The PDK used here is ASAP7 with modified .lib files: the timing, capacitance and power values were changed, while the .lef, .gds and wire RC files are unchanged. All results below are for the modified .lib, and differ from what the original PDK gives.

==> src/rtl/fetch_redirect_ctrl_pkg.sv <==
// Shared constants and types for the fetch redirect controller.
// Error codes, address-map defaults and the FSM state encoding.
package fetch_redirect_ctrl_pkg;

  localparam logic [31:0] RESET_PC_DEF = 32'h0000_3000;
  localparam logic [31:0] EXC_VEC_DEF  = 32'h0000_4180;
  localparam logic [31:0] IM_BASE_DEF  = 32'h0000_3000;
  localparam logic [31:0] IM_LAST_DEF  = 32'h0000_4FFF;

  localparam logic [4:0] ERR_ADEL = 5'd4;
  localparam logic [4:0] ERR_NONE = 5'd31;

  localparam int unsigned IM_AW = 12;
  localparam int unsigned CNT_W = 16;

  typedef enum logic {
    RUN  = 1'b0,
    HOLD = 1'b1
  } state_e;

endpackage

==> src/rtl/fetch_redirect_ctrl_addr_check.sv <==
// Combinational fetch-address check: alignment and IM range, plus the IM word index.
module fetch_addr_check
  import fetch_redirect_ctrl_pkg::*;
#(
  parameter logic [31:0] IM_BASE = IM_BASE_DEF,
  parameter logic [31:0] IM_LAST = IM_LAST_DEF
) (
  input  logic [31:0]      pc,
  output logic             fetch_err,
  output logic [4:0]       err_code,
  output logic [IM_AW-1:0] im_addr
);

  always_comb begin
    fetch_err = (pc[1:0] != 2'b00) || (pc < IM_BASE) || (pc > IM_LAST);
    err_code  = fetch_err ? ERR_ADEL : ERR_NONE;
    im_addr   = IM_AW'((pc - IM_BASE) >> 2);
  end

endmodule

==> src/rtl/fetch_redirect_ctrl.sv <==
// Fetch PC owner: arbitrates exception/eret/jump/branch/sequential and holds redirects across stalls.
// Optional macro REDIRECT_CNT_EN adds saturating redirect and exception counters.
module fetch_redirect_ctrl
  import fetch_redirect_ctrl_pkg::*;
#(
  parameter logic [31:0] RESET_PC = RESET_PC_DEF,
  parameter logic [31:0] EXC_VEC  = EXC_VEC_DEF,
  parameter logic [31:0] IM_BASE  = IM_BASE_DEF,
  parameter logic [31:0] IM_LAST  = IM_LAST_DEF
) (
  input  logic        clk,
  input  logic        reset,
  input  logic        stall,
  input  logic        exc_req,
  input  logic        eret_req,
  input  logic [31:0] epc,
  input  logic        jump,
  input  logic [31:0] jump_addr,
  input  logic        branch,
  input  logic [31:0] branch_addr,
  output logic [31:0] pc,
  output logic [31:0] pc_4,
  output logic [11:0] im_addr,
  output logic        fetch_err,
  output logic [4:0]  err_code,
  output logic        if_flush,
  output logic        pending
`ifdef REDIRECT_CNT_EN
  ,
  output logic [15:0] redir_cnt,
  output logic [15:0] exc_cnt
`endif
);

  state_e      state_q, state_d;
  logic [31:0] pc_q, pc_d;
  logic [31:0] tgt_q, tgt_d;
  logic        if_flush_q, if_flush_d;

  // State register
  always_ff @(posedge clk) begin
    if (!reset) state_q <= RUN;
    else        state_q <= state_d;
  end

  // Datapath registers
  always_ff @(posedge clk) begin
    if (!reset) begin
      pc_q       <= RESET_PC;
      tgt_q      <= '0;
      if_flush_q <= 1'b0;
    end else begin
      pc_q       <= pc_d;
      tgt_q      <= tgt_d;
      if_flush_q <= if_flush_d;
    end
  end

  // Next-state: HOLD is entered only from RUN on a stalled jump/branch
  always_comb begin
    state_d = state_q;
    if (exc_req || eret_req) begin
      state_d = RUN;
    end else if (stall) begin
      if (state_q == RUN && (jump || branch)) state_d = HOLD;
    end else begin
      state_d = RUN;
    end
  end

  // Next PC, pending target and flush
  always_comb begin
    pc_d       = pc_4;
    tgt_d      = tgt_q;
    if_flush_d = 1'b0;
    if (exc_req) begin
      pc_d       = EXC_VEC;
      if_flush_d = 1'b1;
    end else if (eret_req) begin
      pc_d       = epc;
      if_flush_d = 1'b1;
    end else if (stall) begin
      pc_d = pc_q;
      if (state_q == RUN && (jump || branch)) tgt_d = jump ? jump_addr : branch_addr;
    end else if (state_q == HOLD) begin
      pc_d = tgt_q;
    end else if (jump) begin
      pc_d = jump_addr;
    end else if (branch) begin
      pc_d = branch_addr;
    end
  end

  always_comb begin
    pc       = pc_q;
    pc_4     = pc_q + 32'd4;
    if_flush = if_flush_q;
    pending  = (state_q == HOLD);
  end

  fetch_addr_check #(
    .IM_BASE (IM_BASE),
    .IM_LAST (IM_LAST)
  ) u_addr_check (
    .pc        (pc_q),
    .fetch_err (fetch_err),
    .err_code  (err_code),
    .im_addr   (im_addr)
  );

`ifdef REDIRECT_CNT_EN
  logic             redir_inc, exc_inc;
  logic [CNT_W-1:0] redir_cnt_q, redir_cnt_d;
  logic [CNT_W-1:0] exc_cnt_q, exc_cnt_d;

  // An applied redirect is a pending release or a direct jump/branch that wins arbitration
  always_comb begin
    exc_inc     = exc_req || eret_req;
    redir_inc   = !exc_inc && !stall && (state_q == HOLD || jump || branch);
    redir_cnt_d = redir_cnt_q;
    exc_cnt_d   = exc_cnt_q;
    if (redir_inc && redir_cnt_q != '1) redir_cnt_d = redir_cnt_q + CNT_W'(1);
    if (exc_inc && exc_cnt_q != '1)     exc_cnt_d   = exc_cnt_q + CNT_W'(1);
  end

  always_ff @(posedge clk) begin
    if (!reset) begin
      redir_cnt_q <= '0;
      exc_cnt_q   <= '0;
    end else begin
      redir_cnt_q <= redir_cnt_d;
      exc_cnt_q   <= exc_cnt_d;
    end
  end

  always_comb begin
    redir_cnt = redir_cnt_q;
    exc_cnt   = exc_cnt_q;
  end
`endif

endmodule

==> config.mk <==
export PLATFORM = asap7
export DESIGN_NAME = fetch_redirect_ctrl
export DESIGN_NICKNAME = d
export VERILOG_FILES = /design/src/rtl/fetch_redirect_ctrl_pkg.sv /design/src/rtl/fetch_redirect_ctrl_addr_check.sv /design/src/rtl/fetch_redirect_ctrl.sv
export SDC_FILE = /design/constraint.sdc
export NUM_CORES = 1
export LEC_CHECK = 0
export BUFFER_PORTS_ARGS = -buffer_cell BUFx4_ASAP7_75t_R
export CORE_UTILIZATION = 40
export CORNER = TC
export CTS_BUF_LIST = BUFx8_ASAP7_75t_R
export DETAILED_ROUTE_END_ITERATION = 16
export GPL_TIMING_DRIVEN = 0
export PLACE_DENSITY = 0.66
export SYNTH_ARGS = -nofsm -noshare
export SYNTH_HDL_FRONTEND = slang
export SYNTH_SLANG_ARGS = --single-unit
export TC_NLDM_LIB_FILES = /design/modified/asap7sc7p5t_AO_RVT_TT_nldm_211120.lib /design/modified/asap7sc7p5t_INVBUF_RVT_TT_nldm_220122.lib /design/modified/asap7sc7p5t_OA_RVT_TT_nldm_211120.lib /design/modified/asap7sc7p5t_SIMPLE_RVT_TT_nldm_211120.lib /design/modified/asap7sc7p5t_SEQ_RVT_TT_nldm_220123.lib
export TNS_END_PERCENT = 30
==> constraint.sdc <==
# times in ps, capacitances in fF
create_clock -name clk -period 637 [get_ports clk]
set_clock_uncertainty 20 [all_clocks]
set_input_delay 191.1 -clock clk [delete_from_list [all_inputs] [get_ports clk]]
set_output_delay 191.1 -clock clk [all_outputs]
set_load 2 [all_outputs]
==> asap7_excerpts/config.mk <==
# From asap7/config.mk (excerpt)
# The design's config.mk overrides what is set with ?=.
export DONT_USE_CELLS          = *x1p*_ASAP7* *xp*_ASAP7*
export DONT_USE_CELLS          += SDF* ICG*
export MIN_ROUTING_LAYER       ?= M2
export MIN_CLK_ROUTING_LAYER   ?= M4
export MAX_ROUTING_LAYER       ?= M7
==> asap7_excerpts/tech.lef <==
# From asap7/lef/asap7_tech_1x_201209.lef (excerpt)
LAYER M2
  TYPE ROUTING ;
  DIRECTION HORIZONTAL ;
  WIDTH 0.018 ;
  PITCH 0.045 0.036 ;
END M2
LAYER M3
  TYPE ROUTING ;
  DIRECTION VERTICAL ;
  PITCH 0.036 ;
  WIDTH 0.018 ;
END M3
LAYER M4
  TYPE ROUTING ;
  DIRECTION HORIZONTAL ;
  PITCH 0.048 ;
  WIDTH 0.024 ;
END M4
LAYER M5
  TYPE ROUTING ;
  DIRECTION VERTICAL ;
  PITCH 0.048 ;
  WIDTH 0.024 ;
END M5
LAYER M6
  TYPE ROUTING ;
  DIRECTION HORIZONTAL ;
  PITCH 0.064 ;
  WIDTH 0.032 ;
END M6
LAYER M7
  TYPE ROUTING ;
  DIRECTION VERTICAL ;
  PITCH 0.064 ;
  WIDTH 0.032 ;
  TYPE ROUTING ;
  DIRECTION VERTICAL ;
END M7
# From asap7/lef/asap7sc7p5t_28_R_1x_220121a.lef (excerpt)
SITE asap7sc7p5t
  CLASS CORE ;
  SIZE 0.054 BY 0.270 ;
END asap7sc7p5t
==> asap7_excerpts/setRC.tcl <==
# From asap7/setRC.tcl (excerpt)
# kohm/um and fF/um, for estimates until the routed wires are extracted.
set_layer_rc -layer M2 -resistance 4.62311E-02 -capacitance 1.84542E-01
set_layer_rc -layer M3 -resistance 3.63251E-02 -capacitance 1.53955E-01
set_layer_rc -layer M4 -resistance 2.03083E-02 -capacitance 1.89434E-01
set_layer_rc -layer M5 -resistance 1.93005E-02 -capacitance 1.71593E-01
set_layer_rc -layer M6 -resistance 1.18619E-02 -capacitance 1.76146E-01
set_layer_rc -layer M7 -resistance 1.25311E-02 -capacitance 1.47030E-01
set_wire_rc -signal -resistance 3.23151E-02 -capacitance 1.73323E-01
set_wire_rc -clock -resistance 5.13971E-02 -capacitance 1.44549E-01
==> asap7_excerpts/modified/cells.lib <==
/* modified .lib: these are not the original PDK's values */
/* An excerpt, not the whole library; the values are the modified ones that the flow read. It holds,
   for a selection of cell families, the type with the most total area after synthesis of run 1. It
   also covers part of the worst setup path after synthesis of run 1. Delay tables are given for
   some arcs of that path, cut to the rows and columns near its slews and loads. Of an arc's
   conditions, only those that set its delay on the path are kept. Further tables are examples, with
   their first few index points only. Units and nominal conditions, the same in each file, are given
   once. Everything else is left out. */
/* /design/modified/asap7sc7p5t_AO_RVT_TT_nldm_211120.lib (modified) */
library (asap7sc7p5t_AO_RVT_TT_nldm_211120) {
  delay_model : table_lookup;
  capacitive_load_unit (1,ff);
  leakage_power_unit : "1pW";
  time_unit : "1ps";
  voltage_unit : "1V";
  nom_voltage : 0.7;
  lu_table_template (delay_template_7x7_x1) {
    variable_1 : input_net_transition;
    variable_2 : total_output_net_capacitance;
  }
  power_lut_template (power_template_7x7_x1) {
    variable_1 : input_transition_time;
    variable_2 : total_output_net_capacitance;
  }
  cell (AO21x1_ASAP7_75t_R) {
    area : 0.08748;
    leakage_power () {
      value : 185.639;
    }
    pin (Y) {
      direction : output;
      function : "(A1 * A2) + (B)";
      timing () {
        related_pin : "A1";
        timing_sense : positive_unate;
        timing_type : combinational;
        cell_rise (delay_template_7x7_x1) {
          index_1 ("5, 10");
          index_2 ("0.72, 1.44, 2.88");
          values ( \
            "19.6893, 23.5539, 30.5761", \
            "20.9976, 24.8603, 31.8761" \
          );
        }
      }
      internal_power () {
        related_pin : "B";
        when : "(!A1 * !A2)";
        rise_power (power_template_7x7_x1) {
          index_1 ("5, 10");
          index_2 ("0.72, 1.44");
          values ( \
            "0.082879, 0.0862033", \
            "0.0794678, 0.0826043" \
          );
        }
      }
    }
    pin (A1) {
      direction : input;
      capacitance : 0.811796;
    }
    pin (A2) {
      direction : input;
      capacitance : 0.832229;
    }
    pin (B) {
      direction : input;
      capacitance : 0.833276;
    }
  }
}
/* /design/modified/asap7sc7p5t_INVBUF_RVT_TT_nldm_220122.lib (modified) */
library (asap7sc7p5t_INVBUF_RVT_TT_nldm_211120) {
  lu_table_template (delay_template_7x7_x1) {
    variable_1 : input_net_transition;
    variable_2 : total_output_net_capacitance;
  }
  cell (BUFx2_ASAP7_75t_R) {
    area : 0.0729;
    leakage_power () {
      value : 230.56;
    }
    pin (Y) {
      direction : output;
      function : "A";
    }
    pin (A) {
      direction : input;
      capacitance : 0.577021;
    }
  }
  cell (BUFx6f_ASAP7_75t_R) {
    area : 0.1458;
    pin (Y) {
      direction : output;
      function : "A";
      timing () {
        related_pin : "A";
        timing_sense : positive_unate;
        timing_type : combinational;
        cell_fall (delay_template_7x7_x1) {
          index_1 ("20, 40, 80, 160");
          index_2 ("2.88, 5.76, 11.52");
          values ( \
            "21.8982, 24.1833, 28.0641", \
            "28.0919, 30.4904, 34.506", \
            "36.6459, 39.2567, 43.4399", \
            "48.2235, 51.1459, 55.7198" \
          );
        }
      }
    }
    pin (A) {
      direction : input;
      capacitance : 1.2991;
    }
  }
  cell (INVx1_ASAP7_75t_R) {
    area : 0.04374;
    leakage_power () {
      value : 110.503;
    }
    pin (Y) {
      direction : output;
      function : "!A";
      timing () {
        related_pin : "A";
        timing_sense : negative_unate;
        timing_type : combinational;
        cell_rise (delay_template_7x7_x1) {
          index_1 ("5, 10, 20");
          index_2 ("0.72, 1.44, 2.88");
          values ( \
            "8.56487, 12.2032, 19.3136", \
            "10.7872, 14.4037, 21.468", \
            "14.3756, 18.9331, 26.2441" \
          );
        }
      }
    }
    pin (A) {
      direction : input;
      capacitance : 0.787309;
    }
  }
}
/* /design/modified/asap7sc7p5t_OA_RVT_TT_nldm_211120.lib (modified) */
library (asap7sc7p5t_OA_RVT_TT_nldm_211120) {
  lu_table_template (delay_template_7x7_x1) {
    variable_1 : input_net_transition;
    variable_2 : total_output_net_capacitance;
  }
  power_lut_template (power_template_7x7_x1) {
    variable_1 : input_transition_time;
    variable_2 : total_output_net_capacitance;
  }
  cell (OA211x2_ASAP7_75t_R) {
    area : 0.11664;
    leakage_power () {
      value : 308.97;
    }
    pin (Y) {
      direction : output;
      function : "(A1 * B * C) + (A2 * B * C)";
      timing () {
        related_pin : "A1";
        timing_sense : positive_unate;
        timing_type : combinational;
        cell_rise (delay_template_7x7_x1) {
          index_1 ("5, 10");
          index_2 ("1.44, 2.88");
          values ( \
            "24.2258, 28.0812", \
            "25.5233, 29.3835" \
          );
        }
      }
      internal_power () {
        related_pin : "C";
        when : "(!A1 * A2 * B)";
        rise_power (power_template_7x7_x1) {
          index_1 ("5, 10, 20");
          index_2 ("1.44, 2.88");
          values ( \
            "0.135014, 0.139449", \
            "0.1336, 0.138134", \
            "0.132592, 0.136779" \
          );
        }
      }
    }
    pin (A1) {
      direction : input;
      capacitance : 0.63452;
    }
    pin (A2) {
      direction : input;
      capacitance : 0.67198;
    }
    pin (B) {
      direction : input;
      capacitance : 0.511956;
    }
    pin (C) {
      direction : input;
      capacitance : 0.52579;
    }
  }
}
/* /design/modified/asap7sc7p5t_SIMPLE_RVT_TT_nldm_211120.lib (modified) */
library (asap7sc7p5t_SIMPLE_RVT_TT_nldm_211120) {
  lu_table_template (delay_template_7x7_x1) {
    variable_1 : input_net_transition;
    variable_2 : total_output_net_capacitance;
  }
  cell (AND2x2_ASAP7_75t_R) {
    area : 0.08748;
    leakage_power () {
      value : 194.722;
    }
    pin (Y) {
      direction : output;
      function : "(A * B)";
      timing () {
        related_pin : "A";
        timing_sense : positive_unate;
        timing_type : combinational;
        cell_rise (delay_template_7x7_x1) {
          index_1 ("5, 10");
          index_2 ("1.44, 2.88");
          values ( \
            "32.3756, 38.3457", \
            "34.3938, 40.3458" \
          );
        }
      }
    }
    pin (A) {
      direction : input;
      capacitance : 0.468826;
    }
    pin (B) {
      direction : input;
      capacitance : 0.510532;
    }
  }
  cell (NAND2x1_ASAP7_75t_R) {
    area : 0.08748;
    leakage_power () {
      value : 200.718;
    }
    pin (Y) {
      direction : output;
      function : "(!A) + (!B)";
      timing () {
        related_pin : "A";
        timing_sense : negative_unate;
        timing_type : combinational;
        cell_rise (delay_template_7x7_x1) {
          index_1 ("5, 10");
          index_2 ("0.72, 1.44, 2.88");
          values ( \
            "14.7355, 18.9446, 27.1544", \
            "17.1713, 21.5187, 29.701" \
          );
        }
      }
    }
    pin (A) {
      direction : input;
      capacitance : 1.03969;
    }
    pin (B) {
      direction : input;
      capacitance : 1.03985;
    }
  }
  cell (NOR2x1_ASAP7_75t_R) {
    area : 0.08748;
    leakage_power () {
      value : 107.502;
    }
    pin (Y) {
      direction : output;
      function : "(!A * !B)";
      timing () {
        related_pin : "A";
        timing_sense : negative_unate;
        timing_type : combinational;
        cell_rise (delay_template_7x7_x1) {
          index_1 ("5, 10, 20");
          index_2 ("0.72, 1.44, 2.88");
          values ( \
            "9.8759, 12.8614, 18.7428", \
            "11.4759, 14.4849, 20.3969", \
            "14.0162, 17.3645, 23.3082" \
          );
        }
      }
    }
    pin (A) {
      direction : input;
      capacitance : 1.06144;
    }
    pin (B) {
      direction : input;
      capacitance : 1.07821;
    }
  }
  cell (OR3x1_ASAP7_75t_R) {
    area : 0.08748;
    leakage_power () {
      value : 138.301;
    }
    pin (Y) {
      direction : output;
      function : "(A) + (B) + (C)";
    }
    pin (A) {
      direction : input;
      capacitance : 0.881348;
    }
    pin (B) {
      direction : input;
      capacitance : 0.824062;
    }
    pin (C) {
      direction : input;
      capacitance : 0.824489;
    }
  }
  cell (OR3x2_ASAP7_75t_R) {
    area : 0.10206;
    pin (Y) {
      direction : output;
      function : "(A) + (B) + (C)";
      timing () {
        related_pin : "B";
        timing_sense : positive_unate;
        timing_type : combinational;
        cell_fall (delay_template_7x7_x1) {
          index_1 ("40, 80");
          index_2 ("1.44, 2.88, 5.76");
          values ( \
            "57.1959, 62.7033, 71.5761", \
            "68.0242, 73.8163, 82.9598" \
          );
        }
      }
    }
    pin (A) {
      direction : input;
      capacitance : 0.881275;
    }
    pin (B) {
      direction : input;
      capacitance : 0.821157;
    }
    pin (C) {
      direction : input;
      capacitance : 0.8649;
    }
  }
  cell (OR4x2_ASAP7_75t_R) {
    area : 0.11664;
    pin (Y) {
      direction : output;
      function : "(A) + (B) + (C) + (D)";
      timing () {
        related_pin : "A";
        timing_sense : positive_unate;
        timing_type : combinational;
        cell_fall (delay_template_7x7_x1) {
          index_1 ("10, 20");
          index_2 ("5.76, 11.52");
          values ( \
            "71.7811, 87.8753", \
            "74.7486, 90.8377" \
          );
        }
      }
    }
    pin (A) {
      direction : input;
      capacitance : 0.885435;
    }
    pin (B) {
      direction : input;
      capacitance : 0.82185;
    }
    pin (C) {
      direction : input;
      capacitance : 0.817003;
    }
    pin (D) {
      direction : input;
      capacitance : 0.84295;
    }
  }
  cell (OR5x1_ASAP7_75t_R) {
    area : 0.11664;
    pin (Y) {
      direction : output;
      function : "(A) + (B) + (C) + (D) + (E)";
      timing () {
        related_pin : "D";
        timing_sense : positive_unate;
        timing_type : combinational;
        cell_fall (delay_template_7x7_x1) {
          index_1 ("20, 40, 80");
          index_2 ("0.72, 1.44");
          values ( \
            "64.1147, 70.1793", \
            "68.8708, 74.953", \
            "76.185, 82.425" \
          );
        }
      }
    }
    pin (A) {
      direction : input;
      capacitance : 0.769825;
    }
    pin (B) {
      direction : input;
      capacitance : 0.699804;
    }
    pin (C) {
      direction : input;
      capacitance : 0.697329;
    }
    pin (D) {
      direction : input;
      capacitance : 0.698268;
    }
    pin (E) {
      direction : input;
      capacitance : 0.753857;
    }
  }
  cell (TIEHIx1_ASAP7_75t_R) {
    area : 0.04374;
    leakage_power () {
      value : 2.22716;
    }
    pin (H) {
      direction : output;
      function : "1";
    }
  }
  cell (XNOR2x2_ASAP7_75t_R) {
    area : 0.16038;
    leakage_power () {
      value : 364.267;
    }
    pin (Y) {
      direction : output;
      function : "(A * B) + (!A * !B)";
      timing () {
        related_pin : "B";
        timing_sense : negative_unate;
        timing_type : combinational;
        when : "!A";
        cell_rise (delay_template_7x7_x1) {
          index_1 ("20, 40, 80");
          index_2 ("1.44, 2.88");
          values ( \
            "43.5205, 47.9164", \
            "50.0998, 54.4917", \
            "59.1931, 63.5949" \
          );
        }
      }
    }
    pin (A) {
      direction : input;
      capacitance : 1.21582;
    }
    pin (B) {
      direction : input;
      capacitance : 1.17544;
    }
  }
}
/* /design/modified/asap7sc7p5t_SEQ_RVT_TT_nldm_220123.lib (modified) */
library (asap7sc7p5t_SEQ_RVT_TT_nldm_220123) {
  lu_table_template (delay_template_7x7) {
    variable_1 : input_net_transition;
    variable_2 : total_output_net_capacitance;
  }
  power_lut_template (passive_power_template_7x1) {
    variable_1 : input_transition_time;
  }
  cell (DFFHQNx1_ASAP7_75t_R) {
    area : 0.2916;
    leakage_power () {
      value : 585.829;
    }
    pin (QN) {
      direction : output;
      function : "IQN";
      timing () {
        related_pin : "CLK";
        timing_sense : non_unate;
        timing_type : rising_edge;
        cell_fall (delay_template_7x7) {
          index_1 ("5, 10, 20");
          index_2 ("2.88, 5.76");
          values ( \
            "67.7866, 82.0769", \
            "69.7856, 84.0763", \
            "73.5474, 87.8417" \
          );
        }
      }
    }
    pin (CLK) {
      direction : input;
      capacitance : 0.621904;
      internal_power () {
        when : "(!D * !QN)";
        fall_power (passive_power_template_7x1) {
          index_1 ("5, 10, 20");
          values ( \
            "0.665651, 0.66167, 0.654827" \
          );
        }
      }
    }
    pin (D) {
      direction : input;
      capacitance : 0.732057;
    }
    ff (IQN,IQNN) {
      clocked_on : "CLK";
      next_state : "!D";
    }
  }
}
The following results are with the modified .lib, not the original.
# After elaboration in Yosys (flattened, before gate mapping)
# Cells that the tools add are included.
[totals]
ff_bits = 66
in_bits = 103
out_inout_bits = 84
[op_classes]
n_addsub = 2
n_lt_le_gt_ge = 2
n_eq_ne = 2
n_mux = 10
n_bitwise = 5
reduce_logical = 9
[ops]
columns = ["cell", "n"]
rows = [
  ["32-bit two-way mux", 6],
  ["32-bit by 3-bit adder with 32-bit output (second input constant)", 1],
  ["32-bit by 15-bit > comparator with 1-bit output (second input constant)", 1],
  ["32-bit by 14-bit less-than comparator with 1-bit output (second input constant)", 1],
  ["15-bit two-way mux", 1],
  ["14-bit subtractor (second input constant)", 1],
  ["5-bit two-way mux", 1],
  ["1-bit NOT", 5],
  ["1-bit logical OR", 4],
  ["4-bit AND reduction", 1],
  ["3-bit by 1-bit != test with 1-bit output (second input constant)", 1],
  ["3-bit OR reduction", 1],
  ["1-bit two-way mux", 2],
  ["2-bit by 1-bit != test with 1-bit output (second input constant)", 1],
  ["2-bit nonzero test", 1],
  ["2-bit OR reduction", 1],
  ["1-bit logical AND", 1],
]

# Longest topological paths before layout
# Gate-level depths: netlist of run 1.
[logic_depth]
depth_word = 7
ltp_mapped = 8
depth_no_buf = 6

# Modules after synthesis
# From an unflattened synthesis of run 1, not the netlist that was laid out.
[unflattened]
cells_unflattened = 650
area_unflattened_um2 = 74.693
[by_module_without_submodules]
columns = ["mod", "n_inst", "cells_per_inst", "area_each_um2", "seq_area_each_um2"]
rows = [
  ["fetch_redirect_ctrl", 1, 622, 72.215, 19.246],
  ["fetch_addr_check", 1, 28, 2.479, 0.000],
]

# Worst setup path before layout of run 1
# OpenSTA, ideal clock, no wires.
[synth_path]
kind = "flip-flop to output port"
from = "register pc_q[2] (netlist: pc[2])"
to = "output port pc_4[29]"
arrival_ps = 371.0
t_required_ps = 425.9
slack_ps = 54.9
path_stages_with_launch = 6
path_buffers = 1
cell_sequence = "DFFHQNx1 -> BUFx6f -> OR4x2 -> OR3x2 -> OR5x1 -> XNOR2x2"
[synth_between]
elab_chain_cells = 1
[synth_lines]
columns = ["item", "line", "rtl"]
rows = [
  ["from (decl)", "fetch_redirect_ctrl.sv:36", "logic [31:0] pc_q, pc_d;"],
  ["from (signal assigned)", "fetch_redirect_ctrl.sv:53", "pc_q <= pc_d;"],
  ["32-bit by 3-bit adder with 32-bit output", "fetch_redirect_ctrl.sv:96", "pc_4 = pc_q + 32'd4;"],
  ["to (decl)", "fetch_redirect_ctrl.sv:22", "output logic [31:0] pc_4,"],
]
# Every way passes these cells.

# Final worst setup path of run 1
[layout_path]
from = "register pc_q[2] (netlist: pc[2])"
to = "output port pc_4[30]"
# The elaborated chain is that of the path after synthesis.

# The excerpt's cells in the synthesized netlist of run 1
[synth_cells_by_type]
columns = ["lib_cell", "n", "area_um2"]
rows = [
  ["DFFHQNx1", 66, 19.246],
  ["AO21x1", 75, 6.561],
  ["OA211x2", 48, 5.599],
  ["BUFx2", 65, 4.738],
  ["NAND2x1", 53, 4.636],
  ["AND2x2", 46, 4.024],
  ["XNOR2x2", 16, 2.566],
  ["INVx1", 50, 2.187],
  ["OR3x1", 21, 1.837],
  ["NOR2x1", 16, 1.400],
  ["BUFx6f", 4, 0.583],
  ["OR4x2", 3, 0.350],
  ["OR5x1", 3, 0.350],
  ["OR3x2", 1, 0.102],
  ["TIEHIx1", 1, 0.044],
  ["other types (23)", 156, 18.152],
  ["all cells", 624, 72.375],
]

# Slew, load and delay along the worst setup path after synthesis of run 1
# OpenSTA, ideal clock, no wires.
[synth_launch]
kind = "flip-flop to output port"
launch_clock_arrival_ps = 0.0
[synth_arcs]
columns = ["lib_cell", "pins", "edges", "input_slew_ps", "output_load_fF", "arc_delay_ps"]
rows = [
  ["DFFHQNx1", "CLK to QN", "rise to fall", 0.0, 3.30, 67.9],
  ["BUFx6f", "A to Y", "fall to fall", 43.3, 6.69, 31.9],
  ["OR4x2", "A to Y", "fall to fall", 13.9, 7.05, 76.5],
  ["OR3x2", "B to Y", "fall to fall", 49.7, 5.63, 73.9],
  ["OR5x1", "D to Y", "fall to fall", 39.1, 1.04, 71.4],
  ["XNOR2x2", "B to Y", "fall to rise", 25.3, 2.81, 49.4],
]
[synth_capture]
arrival_ps = 371.0
t_required_ps = 425.9
slack_ps = 54.9

The following results are with the modified .lib, not the original.
==> qor.csv, run 1 <==
stage;metric;value;unit
outcome;status;complete, but fails checks;
outcome;violations;negative setup slack;
sta;fmax;1525;MHz
pwr;peakVddDrop;0.001210;V
final_layout;multi_input_area;45.24;µm²
floorplan;chipHeight;15.45;µm
setup_path;arrival;445;ps
sta;worst_slack;-18.63;ps
final_layout;drive_gt1_frac;0.5386;
final_layout;syn2layout_area_growth;35.70;%
setup_path;cp_max_fo;5;
global_routing;grt_pass1_vias;6496;
worst_hold_path;hp-class;flip-flop to flip-flop;
global_routing;gr-usage-all-layers;0.1247;
cts;cts.clk_slew.worst_paths;17;ps
synthesis;yosysWarnings;1;
floorplan;dieArea;238.7;µm²
worst_hold_path;hold_start;tgt_q[6];
route;dr.pass1.iters;4;
sta;period_needed;655.6;ps
setup_path;r2r_slack;157;ps
setup_path;critPathLaunchType;flip-flop;
sta;finalHoldViolations;0;
synthesis;syn-num-nets;727;
floorplan;initial_utilization;0.4085;
route;post_drt_via_cell_ratio;7.733;
pwr;p_per_area;3978;nW/µm²
floorplan;rows;49;
synthesis;synth-compound-area-share;0.3425;
synthesis;yosysUniqueCellTypes;38;
placed_design;placed_cell_area;93.91;µm²
global_routing;grt_max_degree;11;
final_layout;final_common_cell;BUFx4;
setup_path;endpoint_kind;output port;
worst_hold_path;hold_end;pc[6];
setup_path;r2r_start;pc[2];
synthesis;synth_comb_area_leader;compound AO/OA/AOI/OAI gates;
cts;cts-buffers-inserted;9;
sta;whs;69.69;ps
sta;slew_violations;0;
sta;relSlewSlack;0.6557;
cts;clockBufferDepth;2;
cts;h-tree-depth;3;
synthesis;netlist_instances;624;
route;num_vias;7277;
cts;clk_latency;57;ps
synthesis;synth-xor-area-share;0.03989;
sta;tightest_slew;110.2;ps
synthesis;ys_ff_latch;66;
final_layout;final_cell_mix;BUFx4, AO21x1, BUFx2, DFFHQNx1, NAND2x1;
floorplan;pin_count;187;
setup_path;required;426;ps
synthesis;synth-simple-area-share;0.2415;
synthesis;synth_fa_ha_area_frac;0;
final_layout;nFillCells;977;
sta;setup_viol;12;
sta;rsz0062_at_grt;true;
cts;cts_root_buffer;BUFx8;
placed_design;io_buffers;183;
synthesis;ys_seq_area_frac;0.2659;
sta;finalSetupTns;-115.9;ps
final_layout;seqCellArea;19.26;µm²
global_routing;grt_pass1_wl;3.694;mm
floorplan;die_w;15.45;µm
final_layout;nNetsFinal;945;
sta;period_share;1.029;
final_layout;n_antenna_cell;0;
pwr;power_leakage;181.2;nW
placed_design;dp_hpwl;2.017;mm
final_layout;final_util;0.5543;
worst_hold_path;hold_depth;2;
cts;cts_sinks;66;
route;drc_errors;0;
route;wl_per_cell;2.671;µm
placed_design;place_congestion;0.6095;
synthesis;synth_area_per_cell;0.1160;µm²
setup_path;crit_type;flip-flop to output port;
final_layout;final_area;98.21;µm²
cts;cts_tree;built;
setup_path;reg2reg_to;pc[20];
floorplan;coreArea;177.2;µm²
synthesis;synth_area;72.38;µm²
route;wirelength;2.513;mm
setup_path;ff2ff_path_depth;8;
route;detail_route.iter0.violations;206;
global_routing;grt_overflow;0;
flow_run;cap_violations;0;
route;ant_nets;0;
## sequential cells by signal, summed over array words and instances, names as in the netlist
register,count
if_flush,1
tgt_q,32
pc,32
pending,1
## area by class of cell
cell class,count,share of cell area
sequential,66,0.1961
buffer,73,0.05849
clock buffer,9,0.01603
timing repair buffer,207,0.2153
clock inverter,3,0.001633
tap,98,0.02910
multi-input combinational,434,0.4607
tie,1,0.0004454
inverter,50,0.02227
## cell usage after synthesis
| master | count | area (µm²) |
|---|---|---|
| AND3x2 | 1 | 0.1021 |
| AOI211x1 | 3 | 0.5249 |
| BUFx4 | 1 | 0.1021 |
| BUFx6f | 4 | 0.5832 |
| AO211x2 | 1 | 0.2333 |
| AO222x2 | 1 | 0.1750 |
| OR4x2 | 3 | 0.3499 |
| TIEHIx1 | 1 | 0.04374 |
| XNOR2x2 | 16 | 2.566 |
| OAI21x1 | 8 | 0.9331 |
| OA21x2 | 31 | 3.164 |
| AO22x1 | 13 | 1.706 |
| BUFx3 | 1 | 0.08748 |
| AOI22x1 | 1 | 0.1458 |
| AND2x2 | 46 | 4.024 |
| AO21x1 | 75 | 6.561 |
| OR3x2 | 1 | 0.1021 |
| AND4x1 | 4 | 0.4082 |
| OR4x1 | 11 | 1.123 |
| NAND2x1 | 53 | 4.636 |
| NOR3x1 | 2 | 0.3208 |
| OA222x2 | 1 | 0.1750 |
| BUFx2 | 65 | 4.739 |
| XOR2x2 | 2 | 0.3208 |
| INVx1 | 50 | 2.187 |
| AOI21x1 | 6 | 0.6998 |
| AND5x1 | 2 | 0.2333 |
| AND2x4 | 1 | 0.1458 |
| DFFHQNx1 | 66 | 19.25 |
| AO32x1 | 13 | 1.516 |
| AO221x1 | 23 | 3.353 |
| BUFx4f | 2 | 0.2333 |
| AND3x1 | 21 | 1.837 |
| OR2x2 | 7 | 0.6124 |
| OA211x2 | 48 | 5.599 |
| OR5x1 | 3 | 0.3499 |
| NOR2x1 | 16 | 1.400 |
| OR3x1 | 21 | 1.837 |
## cells by family after synthesis
group | count (synthesis)
compound gates | 224
buf+inv | 123
flops | 66
simple gates | 192
xor+xnor | 18
other cells | 1
## report_power, final
group | internal [mW] | switching (mW)
Combinational | 0.0666 | 0.0572
Clock | 0.0570 | 0.0521
Sequential | 0.152 | 0.00590
## routing by layer
layer	global-route usage	vias up	routed length [µm]
M7	0	-	0
M5	0.04846	0	129
M3	0.2281	681	1127
M1	-	2647	-
M4	0.03570	132	324
M6	0	0	0
M2	0.2982	3817	932
## what timing repair did
action	in CTS	in global routing
setup buffers	18	6
hold buffers	0	0
resized for setup	10	10
pin swaps	15	12
setup endpoints to repair	14	15
## worst max path at each step
stage | startpoint | end | slack [ps]
4_1_cts | pc[11] | pc_4[29] | -19
3_3_place_gp | pc[8] | pc_4[28] | 8
2_1_floorplan | pc[2] | pc_4[29] | 55
6_report | pc[2] | pc_4[30] | -19
5_1_grt | pc[2] | pc_4[29] | -25
3_5_place_dp | pc[8] | pc_4[28] | 6
## per-stage QoR
step,std cells,power (mW),worst slack (ps)
2_1_floorplan,624,0.2333,54.86
3_3_place_gp,905,0.2826,7.749
3_5_place_dp,905,0.2831,5.504
4_1_cts,935,0.3891,-19.09
5_1_grt,941,0.3989,-25.37
6_report,941,0.3907,-18.63
## worst max-delay path, cell delays in order (launching register included)
cell and delay (ps):
DFFHQNx1 67, BUFx6f 27, OR4x2 77, OR3x2 70, BUFx3 30, OR3x1 44
XNOR2x2 48, BUFx6f 21
(Power assumes the default switching activity.)
==> run 2, diff against run 1 <==
--- a/config.mk
+++ b/config.mk
@@ -11,7 +11,7 @@
 export CTS_BUF_LIST = BUFx8_ASAP7_75t_R
 export DETAILED_ROUTE_END_ITERATION = 16
 export GPL_TIMING_DRIVEN = 0
-export PLACE_DENSITY = 0.66
+export PLACE_DENSITY = 0.7
 export SYNTH_ARGS = -nofsm -noshare
 export SYNTH_HDL_FRONTEND = slang
 export SYNTH_SLANG_ARGS = --single-unit
==> constraint.sdc (replaced) <==
# times in ps, capacitances in fF
create_clock -name clk -period 750 [get_ports clk]
set_clock_uncertainty 20 [all_clocks]
set_input_delay 225 -clock clk [delete_from_list [all_inputs] [get_ports clk]]
set_output_delay 225 -clock clk [all_outputs]
set_load 2 [all_outputs]
The following results are with the modified .lib, not the original.
==> qor.csv, run 2 (synthesized netlist as in run 1, its figures left out) <==
stage;metric;value;unit
outcome;status;finished clean;
setup_path;endpoint_kind;output port;
sta;fmax;1364;MHz
final_layout;final_util;0.5415;
sta;rsz0062_at_grt;false;
cts;clockBufferDepth;2;
sta;setup_viol;0;
setup_path;cp_max_fo;10;
setup_path;required;505;ps
route;ant_nets;0;
placed_design;place_congestion;0.6093;
route;dr.pass1.iters;4;
setup_path;crit_type;flip-flop to output port;
final_layout;syn2layout_area_growth;32.55;%
worst_hold_path;hp-class;flip-flop to flip-flop;
global_routing;gr-usage-all-layers;0.1214;
setup_path;r2r_start;pc[4];
sta;period_needed;733.3;ps
route;detail_route.iter0.violations;173;
setup_path;critPathMostFrequentCell;OR4x1;
floorplan;chipHeight;15.45;µm
cts;h-tree-depth;3;
cts;holdBufCountCts;0;
setup_path;worstPathCellList;OR4x1 > OR4x1 > BUFx6f > OR4x1 > XNOR2x2 > BUFx4;
placed_design;pre_cts_ws;85.58;ps
sta;tightest_slew;103.4;ps
final_layout;final_cell_mix;BUFx4, AO21x1, DFFHQNx1;
pwr;power_leakage;171.9;nW
placed_design;dp_hpwl;2.000;mm
route;drc_errors;0;
global_routing;grt_pass1_wl;3.629;mm
floorplan;rows;49;
cts;cts_resized;0;
cts;cts_tree;built;
global_routing;grt_max_degree;12;
final_layout;fin_cells;921;
pwr;peakVddDrop;0.001252;V
placed_design;dp.cells;905;
cts;clk_latency;58;ps
floorplan;pin_count;187;
global_routing;grt_pass1_vias;6440;
floorplan;die_w;15.45;µm
final_layout;final_common_cell;BUFx4;
route;wl_per_cell;2.679;µm
global_routing;grt_overflow;0;
setup_path;max_stage_delay;92;ps
placed_design;io_buffers;183;
worst_hold_path;hold_start;tgt_q[6];
flow_run;cap_violations;0;
floorplan;initial_utilization;0.4085;
setup_path;critPathLaunchType;flip-flop;
floorplan;coreArea;177.2;µm²
cts;cts_root_buffer;BUFx8;
pwr;p_per_area;3509;nW/µm²
final_layout;drive_gt1_frac;0.5237;
sta;finalSetupTns;0;ps
final_layout;nNetsFinal;921;
setup_path;cp-startpoint;pc[8];
route;wirelength;2.467;mm
route;num_vias;7168;
cts;cts.clk_slew.worst_paths;17;ps
sta;worst_slack;16.66;ps
cts;cts_setup_buffers;0;
sta;relSlewSlack;0.6770;
floorplan;dieArea;238.7;µm²
cts;cts_sinks;66;
setup_path;arrival;488;ps
cts;cts-buffers-inserted;9;
sta;finalHoldViolations;0;
route;post_drt_via_cell_ratio;7.783;
sta;slew_violations;0;
sta;period_share;0.9778;
setup_path;crit_slowest_cell;OR4x1;
final_layout;n_antenna_cell;0;
==> run 2: cell types whose count changed in the layout (fill, tap and decap cells not counted), moves of 3 or more <==
cell    before  now
BUFx4f       5    2
BUFx6f      11    4
INVx2        2    5
BUFx3       24    1
BUFx4      175  184
==> run 2: worst paths after layout <==
check | end | slack, ps | cells after the start
setup / recovery | pc_4[28] | 17 | 6
hold / removal | pc[6] | 66 | 2
setup reg to reg | pc[20] | 238 | 6
hold reg to reg | pc[6] | 66 | 2
==> run 2: layer usage <==
layer,share of wire,global-route usage,vias up,routed length (µm)
M7,0,0,-,0
M3,0.45,0.2316,717,1117
M5,0.048,0.03999,0,118
M2,0.35,0.2774,3710,865
M1,-,-,2603,-
M6,0,0,0,0
M4,0.15,0.04353,138,365
==> run 2: layout make-up <==
type	instances	area, µm²
fill	947	81.24
multi-input combinational	434	45.15
sequential	66	19.25
timing repair buffer	183	18.68
buffer	73	5.745
tap	98	2.858
inverter	50	2.187
clock buffer	9	1.575
clock inverter	7	0.4520
tie	1	0.04374
==> run 2: worst max-delay path: cells and delay by family (launching register included) <==
family,cells,cell delay (ps)
XOR/XNOR,1,49
buffers and inverters,2,62
flip-flops,1,84
AND/OR/NAND/NOR,3,234
==> run 2: per-stage QoR <==
stage | total power, mW | cell area (µm²) | hold WS [ps]
2_1_floorplan | 0.1982 | 72.38 | 63.19
3_3_place_gp | 0.2400 | 93.91 | 68.16
3_5_place_dp | 0.2405 | 93.91 | 67.52
4_1_cts | 0.3361 | 95.94 | 66.04
5_1_grt | 0.3434 | 95.94 | 68.84
6_report | 0.3366 | 95.94 | 66.11
==> run 2: power by group <==
group | internal (mW) | switching, mW | leakage [nW]
Combinational | 0.0551 | 0.0481 | 130
Sequential | 0.128 | 0.00536 | 37.5
Clock | 0.0500 | 0.0496 | 4.57
Total | 0.233 | 0.103 | 172
==> run 3, diff against run 2 <==
--- a/config.mk
+++ b/config.mk
@@ -9,8 +9,8 @@
 export CORE_UTILIZATION = 40
 export CORNER = TC
 export CTS_BUF_LIST = BUFx8_ASAP7_75t_R
+export CTS_CLUSTER_DIAMETER = 8
 export DETAILED_ROUTE_END_ITERATION = 16
-export GPL_TIMING_DRIVEN = 0
 export PLACE_DENSITY = 0.7
 export SYNTH_ARGS = -nofsm -noshare
 export SYNTH_HDL_FRONTEND = slang
==> constraint.sdc (replaced) <==
# times in ps, capacitances in fF
create_clock -name clk -period 750 [get_ports clk]
set_clock_uncertainty 20 [all_clocks]
set_input_delay 225 -clock clk [delete_from_list [all_inputs] [get_ports clk]]
set_output_delay 225 -clock clk [all_outputs]
set_load 1 [all_outputs]
The following results are with the modified .lib, not the original.
==> qor.csv, run 3 (synthesized netlist as in run 1, its figures left out) <==
stage;metric;value;unit
outcome;status;finished clean;
route;ant_nets;0;
global_routing;m3_usage;0.1912;
global_routing;grt_pass1_vias;6039;
sta;setup_viol;0;
setup_path;path_depth;6;
pwr;p_per_area;3539;nW/µm²
final_layout;fin_cells;863;
floorplan;pin_count;187;
sta;slew_violations;0;
global_routing;gr-usage-all-layers;0.1113;
route;m2Wirelength;866;µm
cts;cts_tree;built;
cts;clockBufferDepth;2;
cts;h-tree-depth;3;
cts;cts_sinks;66;
placed_design;dp_hpwl;1.745;mm
setup_path;arrival;486;ps
floorplan;die_w;15.45;µm
floorplan;rows;49;
sta;rsz0062_at_grt;false;
cts;clk_latency;57;ps
setup_path;endpoint_kind;output port;
setup_path;crit_slowest_cell;OR4x1;
global_routing;grt_busiest_layer;M2;
sta;finalHoldViolations;0;
global_routing;use_m2;0.2690;
setup_path;cp.buffers_inverters;2;
sta;relSlewSlack;0.4141;
floorplan;chipHeight;15.45;µm
setup_path;max_stage_delay;92;ps
global_routing;grt_overflow;0;
setup_path;required;505;ps
global_routing;grt_max_degree;59;
route;post_drt_via_cell_ratio;7.921;
cts;cts_root_buffer;BUFx8;
sta;fmax;1368;MHz
setup_path;r2r_slack;236;ps
pwr;power_leakage;162.7;nW
final_layout;nNetsFinal;865;
setup_path;reg2reg_to;pc[20];
sta;period_share;0.9743;
route;detail_route.iter0.violations;198;
setup_path;critPathLaunchType;flip-flop;
cts;cts-buffers-inserted;9;
cts;cts.clk_slew.worst_paths;17;ps
setup_path;worstPathCellList;OR4x1 > OR4x2 > BUFx6f > OR5x1 > XNOR2x2 > BUFx4;
route;wl_m3;959;µm
setup_path;r2r_start;pc[3];
floorplan;initial_utilization;0.4085;
route;wirelength;2.271;mm
route;num_vias;6836;
route;wl_per_cell;2.632;µm
flow_run;cap_violations;0;
setup_path;crit_end;pc_4[29];
global_routing;grtUsagem4;0.03815;
final_layout;drive_gt1_frac;0.4915;
setup_path;cp-startpoint;pc[8];
route;dr.pass1.iters;4;
setup_path;ff2ff_path_depth;6;
global_routing;grt_pass1_wl;3.350;mm
final_layout;final_common_cell;BUFx4;
setup_path;cp_max_fo;11;
pwr;total_power;0.3244;mW
placed_design;io_buffers;185;
pwr;peakVddDrop;0.001135;V
floorplan;coreArea;177.2;µm²
sta;period_needed;730.8;ps
setup_path;cpLargestDelayFamily;simple AND/OR/NAND/NOR gates;
sta;finalSetupTns;0;ps
floorplan;dieArea;238.7;µm²
placed_design;place_congestion;0.5980;
setup_path;crit_type;flip-flop to output port;
route;m4_wirelength;297;µm
worst_hold_path;hp-class;flip-flop to flip-flop;
final_layout;final_cell_mix;BUFx4, AO21x1, DFFHQNx1;
placed_design;dp.cells;848;
sta;tightest_slew;187.5;ps
route;drc_errors;0;
final_layout;n_antenna_cell;0;
final_layout;syn2layout_area_growth;26.65;%
run 3: changes by cell type in the layout (fill, tap and decap cells not counted), sizes merged:
cell	previous run	this run
BUF	265	209
INV	57	55
run 3: what timing repair did:
action / 4_1_cts / 5_1_grt
hold buffers: 0 / 0
pin swaps: 0 / 1
setup buffers: 0 / 1
resized for setup: 1 / 0
setup endpoints to repair: 3 / 2
run 3: per-stage QoR:
step | cell area [µm²] | setup WS [ps] | hold slack, ps | util
after detailed placement | 89.62 | 55.09 | 68.53 | 0.5058
after floorplan | 72.38 | 139.2 | 63.19 | -
after global routing | 91.66 | 8.932 | 69.92 | 0.5174
final | 91.66 | 19.24 | 67.85 | 0.5174
after global placement | 89.62 | 61.76 | 67.53 | 0.5058
after CTS | 91.52 | 8.059 | 66.97 | 0.5165
run 3: cell type report:
cell class | count | area, µm²
fill | 921 | 85.51
multi-input combinational | 434 | 45.17
timing repair buffer | 200 | 20.25
sequential | 66 | 19.25
tap | 98 | 2.858
inverter | 50 | 2.216
clock buffer | 9 | 1.575
clock inverter | 5 | 0.3062
tie | 1 | 0.04374
run 3: layer usage:
layer / share of wire / vias to the layer above
M1: - / 2489
M4: 0.13 / 149
M2: 0.38 / 3596
M7: 0 / -
M6: 0.0026 / 0
M5: 0.062 / 4
M3: 0.42 / 598
run 3: power breakdown:
part	switching, mW	internal, mW
logic	0.0420	0.0512
registers	0.00624	0.129
clock network	0.0470	0.0492
run 3: worst min-delay path by stage:
stage | cells past startpoint | slack [ps] | start | to
finish | 2 | 68 | tgt_q[6] | pc[6]
global route | 2 | 70 | tgt_q[6] | pc[6]
CTS | 2 | 67 | tgt_q[6] | pc[6]
detailed placement | 2 | 69 | tgt_q[6] | pc[6]
global placement | 2 | 68 | tgt_q[6] | pc[6]
floorplan | 2 | 63 | tgt_q[6] | pc[6]
run 3: worst reg2reg max path: cells and delay by family, from the launching register on:
kind	cells	stage delay, ps
AND/OR/NAND/NOR	4	316
flip-flops	1	88
AO/OA/AOI/OAI	2	73
